<file path="config.mk">
export PLATFORM = ihp-sg13g2
export DESIGN_NAME = encap_packet
export DESIGN_NICKNAME = d
export VERILOG_FILES = /design/src/rtl/encap_packet.sv
export SDC_FILE = /design/constraint.sdc
export NUM_CORES = 2
export LEC_CHECK = 0
export ABC_AREA = 1
export BUFFER_PORTS_ARGS = -buffer_cell sg13g2_buf_2
export CORE_MARGIN = 35
export CORE_UTILIZATION = 30
export DETAILED_ROUTE_END_ITERATION = 10
export GPL_ROUTABILITY_DRIVEN = 0
export PLACE_DENSITY = 0.48
export SYNTH_ARGS = -nofsm -noshare
export SYNTH_HDL_FRONTEND = slang
export SYNTH_SLANG_ARGS = --single-unit
</file>
<file path="constraint.sdc">
create_clock -name clk -period 1.6 [get_ports clk]
set_input_delay 0.32 -clock clk [delete_from_list [all_inputs] [get_ports clk]]
set_output_delay 0.32 -clock clk [all_outputs]
set_load 0.02 [all_outputs]
</file>
<file path="src/rtl/encap_packet.sv">
// Transmit-side DFX packetizer: slices one 1034-bit word into 19 Aurora frames
// (55-bit payload + 9-bit header) and drives them with a valid/ready handshake.
module encap_packet #(
  parameter int DATA_WIDTH        = 1024,
  parameter int ADDR_WIDTH        = 10,
  parameter int DATA_DFX_WIDTH    = DATA_WIDTH + ADDR_WIDTH,
  parameter int AURORA_DATA_WIDTH = 64,
  parameter int PAYLOAD_WIDTH     = 55,
  parameter int NUM_FRAMES        = 19
) (
  input  logic                         clk,
  input  logic                         rst_n,
  input  logic [DATA_DFX_WIDTH-1:0]    data_dfx_in,
  input  logic                         valid_dfx_in,
  output logic                         ready_dfx_in,
  output logic [AURORA_DATA_WIDTH-1:0] tx_tdata,
  output logic                         tx_tvalid,
  input  logic                         tx_tready,
  output logic                         tx_tlast,
  output logic                         busy,
  output logic                         done_encap_pkt
);

  localparam logic [4:0] LAST_FRAME = 5'(NUM_FRAMES - 1);

  typedef enum logic {IDLE, SEND} state_t;

  state_t                         state_q, state_d;
  logic [4:0]                     frame_cnt_q, frame_cnt_d;
  logic [DATA_DFX_WIDTH-1:0]      shadow_q, shadow_d;
  logic [AURORA_DATA_WIDTH-1:0]   tdata_q, tdata_d;
  logic                           tvalid_q, tvalid_d;
  logic                           done_q, done_d;
  logic [DATA_DFX_WIDTH-1:0]      frame_word;
  logic [4:0]                     frame_idx;
  logic [AURORA_DATA_WIDTH-1:0]   frame_next;

  // The final frame shifts past the top of the word, so its upper 11 payload
  // bits fall out as zeros without a special case.
  function automatic logic [AURORA_DATA_WIDTH-1:0] build_frame(
    input logic [DATA_DFX_WIDTH-1:0] word,
    input logic [4:0]                k
  );
    logic [DATA_DFX_WIDTH-1:0] shifted;
    shifted = word >> (int'(k) * PAYLOAD_WIDTH);
    return {shifted[PAYLOAD_WIDTH-1:0], k == 5'd0, k == LAST_FRAME, k, 2'b00};
  endfunction

  // One shared slicer: frame 0 comes straight from the input word, later
  // frames from the shadow copy.
  assign frame_word = (state_q == IDLE) ? data_dfx_in : shadow_q;
  assign frame_idx  = (state_q == IDLE) ? 5'd0 : frame_cnt_q + 5'd1;
  assign frame_next = build_frame(frame_word, frame_idx);

  always_comb begin
    // NOTE: every output of this block gets a default first so no path leaves
    // a signal unassigned, which would otherwise infer a latch.
    state_d     = state_q;
    frame_cnt_d = frame_cnt_q;
    shadow_d    = shadow_q;
    tdata_d     = tdata_q;
    tvalid_d    = tvalid_q;
    done_d      = 1'b0;
    case (state_q)
      IDLE: begin
        if (valid_dfx_in) begin
          shadow_d    = data_dfx_in;
          frame_cnt_d = 5'd0;
          tdata_d     = frame_next;
          tvalid_d    = 1'b1;
          state_d     = SEND;
        end
      end
      SEND: begin
        if (tvalid_q && tx_tready) begin
          if (frame_cnt_q == LAST_FRAME) begin
            tvalid_d = 1'b0;
            tdata_d  = '0;
            done_d   = 1'b1;
            state_d  = IDLE;
          end else begin
            frame_cnt_d = frame_cnt_q + 5'd1;
            tdata_d     = frame_next;
          end
        end
      end
    endcase
  end

  // NOTE: state uses non-blocking assignments so every register samples the
  // pre-edge values regardless of statement order. The shadow word is reset
  // too, so a reset leaves no trace of an abandoned packet.
  always_ff @(posedge clk or negedge rst_n) begin
    if (!rst_n) begin
      state_q     <= IDLE;
      frame_cnt_q <= '0;
      shadow_q    <= '0;
      tdata_q     <= '0;
      tvalid_q    <= 1'b0;
      done_q      <= 1'b0;
    end else begin
      state_q     <= state_d;
      frame_cnt_q <= frame_cnt_d;
      shadow_q    <= shadow_d;
      tdata_q     <= tdata_d;
      tvalid_q    <= tvalid_d;
      done_q      <= done_d;
    end
  end

  assign ready_dfx_in   = (state_q == IDLE);
  assign busy           = (state_q == SEND);
  assign tx_tdata       = tdata_q;
  assign tx_tvalid      = tvalid_q;
  assign tx_tlast       = tvalid_q && (frame_cnt_q == LAST_FRAME);
  assign done_encap_pkt = done_q;

endmodule

</file>
# == Yosys cells after proc, flatten, opt, wreduce, memory -nomap -nowiden ==
# Cells that the tools add are included.
# totals
regBits,1106
latchBits,0
ram_bits,0
mem_bits_ro,0
input_bits,1038
wordCells,44
memories,0
# op_classes
addsub,1
mul,1
div,0
n_lt_le_gt_ge,0
eq_ne,6
n_shift,1
n_mux,21
bitwise_logic,1
reduce_logical,7
# op_table
op,count
$mux 1034,1
$shr 1034x11->55,1
$mux 64,3
$pmux 64 s2,1
$mux 5,4
$mul 5x6->11 const B,1
$eq 5x5->1 const B,2
$pmux 5 s2,1
$mux 1,9
$reduce_and 3->1,2
$add 5x1->5 const B,1
$logic_not 5->1,1
$ne 2x1->1 const B,2
$ne 2x2->1 const B,2
$pmux 1 s2,2
$reduce_and 2->1,2
$logic_and 1x1->1,2
$not 1->1,1

# == Logic depth before layout (Yosys ltp) ==
# logic_depth
word_depth,7
depth_mapped,17
mapped_depth_nobuf,13

# == Worst setup path before layout ==
# No wires, ideal clock.
# synth_path
kind,register -> register
start,register state_q (netlist: busy)
end,register tdata_q[24] (netlist: tx_tdata[24])
t_arrival_ps,1296
required_ps,1479
path_slack_ps,183
path_stages_with_launch,15
path_buffers,7
synth_period_minus_slack_ps,1417
path_cell_list,dfrbpq_1 > buf_8 > inv_2 > buf_8 > nor2_1 > buf_4 > buf_8 > buf_8 > buf_8 > buf_8 > nand2_1 > nand4_1 > a21o_1 > nand3_1 > a21oi_2
# synth_between
elab_chain_cells,6
elab_cells_between_ends,12
classes_between,mul (1); eq/ne (2); shift (1); mux (6); bitwise (1); reduce/logical (1)
# synth_rtl
item,line,text
start: declaration,28,"state_t state_q, state_d;"
start signal: assignment,102,state_q <= state_d;
$mux 5,52,assign frame_idx = (state_q == IDLE) ? 5'd0 : frame_cnt_q + 5'd1;
$mul 5x6->11,45,shifted = word >> (int'(k) * PAYLOAD_WIDTH);
$shr 1034x11->55,45,
$mux 64,76,if (frame_cnt_q == LAST_FRAME) begin
$mux 64,75,if (tvalid_q && tx_tready) begin
$pmux 64 s2,64,case (state_q)
end signal: assignment,105,tdata_q <= tdata_d;
end: declaration,31,"logic [AURORA_DATA_WIDTH-1:0] tdata_q, tdata_d;"
# Parallel ways exist; a longest one is shown, timed or not. The select of a mux whose other input is x is not followed.
# A chain may end at the register's enable or synchronous reset.

# == Worst setup path in the final report ==
# layout_path
start,register frame_cnt_q[0]
end,register tdata_q[28] (netlist: tx_tdata[28])
# layout_between
elab_chain_cells,7
elab_cells_between_ends,9
classes_between,add/sub (1); mul (1); eq/ne (1); shift (1); mux (5)
# layout_rtl
item,line,text
start: declaration,29,"logic [4:0] frame_cnt_q, frame_cnt_d;"
start signal: assignment,103,frame_cnt_q <= frame_cnt_d;
$add 5x1->5,52,
$mux 5,52,
$mul 5x6->11,45,
$shr 1034x11->55,45,
$mux 64,76,
$mux 64,75,
$pmux 64 s2 (*),64,
# Every way passes the cells marked *; elsewhere a longest branch is shown, timed or not. The select of a mux whose other input is x is not followed.

==> metrics <==
critical setup path kind=reg -> reg; Layout Nets=between 10000 and 15000; drt first-iter violations=3604; die width=between 600 and 700 um; status=complete, but fails checks; CP endpoint kind=register; setup ws final=-247 ps; DRC=0; VDD IR max=34.8 mV; Post-Place Cells=7661; Worst Path Buf+Inv=8; WL per Instance=46.9 um; crit-path cells=buf_8 > nand2_2 > buf_2 > nor2_2 > nand2_2 > buf_2 > buf_1 > nand3_1 > nand2_2 > buf_8 > nor2_2 > buf_2 > buf_2 > buf_8 > nand3_1 > nand2_1 > nor2_2 > a21oi_1; total global routing overflow=0; Worst Path Required=1910 ps; Period Utilization, post-route=115%; DRT Pass-1 Iters=5; Rows=152; Slew Limit Fails=0; H-tree levels=5; max cap viols=0; Ys Warns=1; Crit path arrival time=2160 ps; Worst setup SP type=register; Rel. slew slack=85.2%; vias in the first global route=57700; Post-Syn Area per Cell=around 18 sq um; Final min period=1850 ps; Crit path top cell by count=buf_2; core area=333000 sq um; initial antenna violation count=32; via/cell ratio=6.16; Yosys reg bits=roughly 1100; final cell count without fillers=9008; Register Area=around 54000 sq um; Worst Path Max Fanout=5; Die Y-Extent=approximately 650 um; unrepaired setup endpoints after global routing=yes; clock tree buffer depth=4; Worst Hold Class=in -> reg; I/O Buffers=1104; instance count of the mapped netlist=5700; Setup TNS Final=-8790 ps; CTS Buf Count=188; LEAKAGE=12.7 uW; Layout fillers=19000; GRT Total Usage=between 10% and 20%; CTS tree=built; ratio of cells with drive above 1 in the final layout=29.1%; failing checks=fanout limit, setup timing; CTS Sinks=1104; Max Fclk=541 MHz; Starting Density=30.3%; Routed Antenna Nets=0; die area=423000 sq um; slowest CP cell=dfrbpq_2; first-pass GRT wire length=560000 um; drt total wl=423000 um; Power Dens Cells=954 nW/um^2; # Taps=0; Fin Clk Skew=16.5 ps; area delta synth->final=52.5%; pins over their fanout limit=1; Final Hold Fails=0; Root Buffer=buf_16; Worst-Margin Slew=372 ps; Multi-input gate area=41600 sq um; final core utilization=46.2%; largest net degree at the start of global routing=17; mapped cell area=101000 sq um; Clock transition at path regs=30 ps; final hold slack=171 ps; CP max stage delay=~200 ps; dpl hpwl=342000 um; Yosys cell types=29; final setup fails=57; delay-heaviest family, CP=buffers and inverters; vias post-DR=roughly 56000; worst-skew pair later-pin latency=450 ps; sequential share of the synthesized area=53.6%; # IOs=~1100
-- sequential cells by signal, indices dropped and copies added, names as in the netlist --
register        cells
busy                1
done_encap_pkt      1
frame_cnt_q         5
shadow_q         1034
tx_tdata           62
tx_tvalid           1
-- logic make-up after synthesis --
| logic type | Yosys count | share of synthesized area [%] |
|---|---|---|
| buf+inv | 712 | 7.03 |
| other cells | 1 | 0.00719 |
| mux | 775 | 13.9 |
| flops | 1104 | 53.6 |
| compound gates | 905 | 8.64 |
| simple gates | 2203 | 16.8 |
-- metrics by stage --
step	power [uW]	area [sq um]	worst slack, ps
CTS	141000	149000	-242
global placement	110000	121000	-703
floorplan	83100	101000	183
detailed placement	110000	121000	-910
finish	147000	154000	-247
global route	154000	154000	-330
-- report_power, final --
group / internal [uW] / switching, uW
registers: 55300 / 4610
clock network: 18200 / 9430
logic: 28800 / 30600
-- layer usage --
layer,GRT usage (%),vias up,wire (um)
Metal1,-,26600,-
Metal2,28.5,27200,209000
Metal4,0.844,45,19700
Metal3,20.7,1661,194000
Metal5,0,-,219
-- cell usage after synthesis, drive strengths merged --
master,count,share of area [%]
a21o,11,0.14
a21oi,276,2.6
a221oi,9,0.13
a22oi,189,2.0
and2,1,0.0090
and3,1,0.013
buf,422,5.5
dfrbpq,1104,54
inv,290,1.6
mux2,775,14
nand2,1307,9.4
nand3,189,1.7
nand3b,1,0.013
nand4,44,0.47
nor2,449,3.3
nor2b,136,1.2
nor3,59,0.54
nor4,16,0.17
o21ai,420,3.8
tielo,1,0.0072
-- cell usage in the layout (no fill, tap or decap), types with 3 or more instances in the layout --
cell type	Yosys	final
nand3_1	189	189
nor3_1	57	40
nand2_1	1299	1142
a22oi_1	189	189
dfrbpq_1	1104	1100
buf_16	4	305
nor2b_1	136	116
a21o_1	11	7
o21ai_1	420	420
buf_1	149	544
nor2_2	8	144
nand4_1	44	44
buf_8	91	310
inv_1	283	282
antennanp	0	8
buf_4	88	143
a21oi_1	260	174
inv_2	7	7
inv_4	0	3
nor4_2	0	10
a21o_2	0	4
nand2_2	8	165
nor4_1	16	6
a221oi_1	9	9
nor2_1	441	305
dfrbpq_2	0	4
nor3_2	2	19
nor2b_2	0	20
buf_2	90	1383
a21oi_2	16	102
mux2_1	775	775
dlygate4sd3_1	0	1034
-- worst min-delay path, cell delays in order --
cell and delay [ps]:
buf_2 80, nand3_1 60, nor2_1 100
-- layout make-up --
| type | instances | area share [%] |
|---|---|---|
| Sequential cell | 1104 | 35.1 |
| Timing Repair Buffer | 3519 | 30.9 |
| Clock inverter | 2 | 0.00825 |
| Clock buffer | 200 | 5.89 |
| Antenna cell | 8 | 0.0283 |
| Multi-Input combinational cell | 3883 | 27.0 |
| Tie cell | 2 | 0.00943 |
| Inverter | 290 | 1.04 |
-- path summary, 6_finish.rpt --
check                                            from                   endpoint  slack [ps]  depth (start not counted)
hold reg to reg             shadow_q[992]$_DFFE_PN0P_  shadow_q[992]$_DFFE_PN0P_         290                          2
hold / removal                              tx_tready   done_encap_pkt$_DFF_PN0_         170                          3
max in group asynchronous                       rst_n  shadow_q[858]$_DFFE_PN0P_         780                          5
setup / recovery           frame_cnt_q[0]$_DFFE_PN0P_   tx_tdata[28]$_DFFE_PN0P_        -250                         18
min in group asynchronous                       rst_n  shadow_q[613]$_DFFE_PN0P_         260                          2
setup reg to reg           frame_cnt_q[0]$_DFFE_PN0P_   tx_tdata[28]$_DFFE_PN0P_        -250                         18
-- timing repair --
action	in CTS	in global routing
pin swaps	57	244
hold buffers	1034	0
setup buffers	31	120
hold endpoints to repair	1034	0
resized for setup	294	603
endpoints found under the setup margin	838	618
No activity file was read; power rests on OpenSTA's default activity.
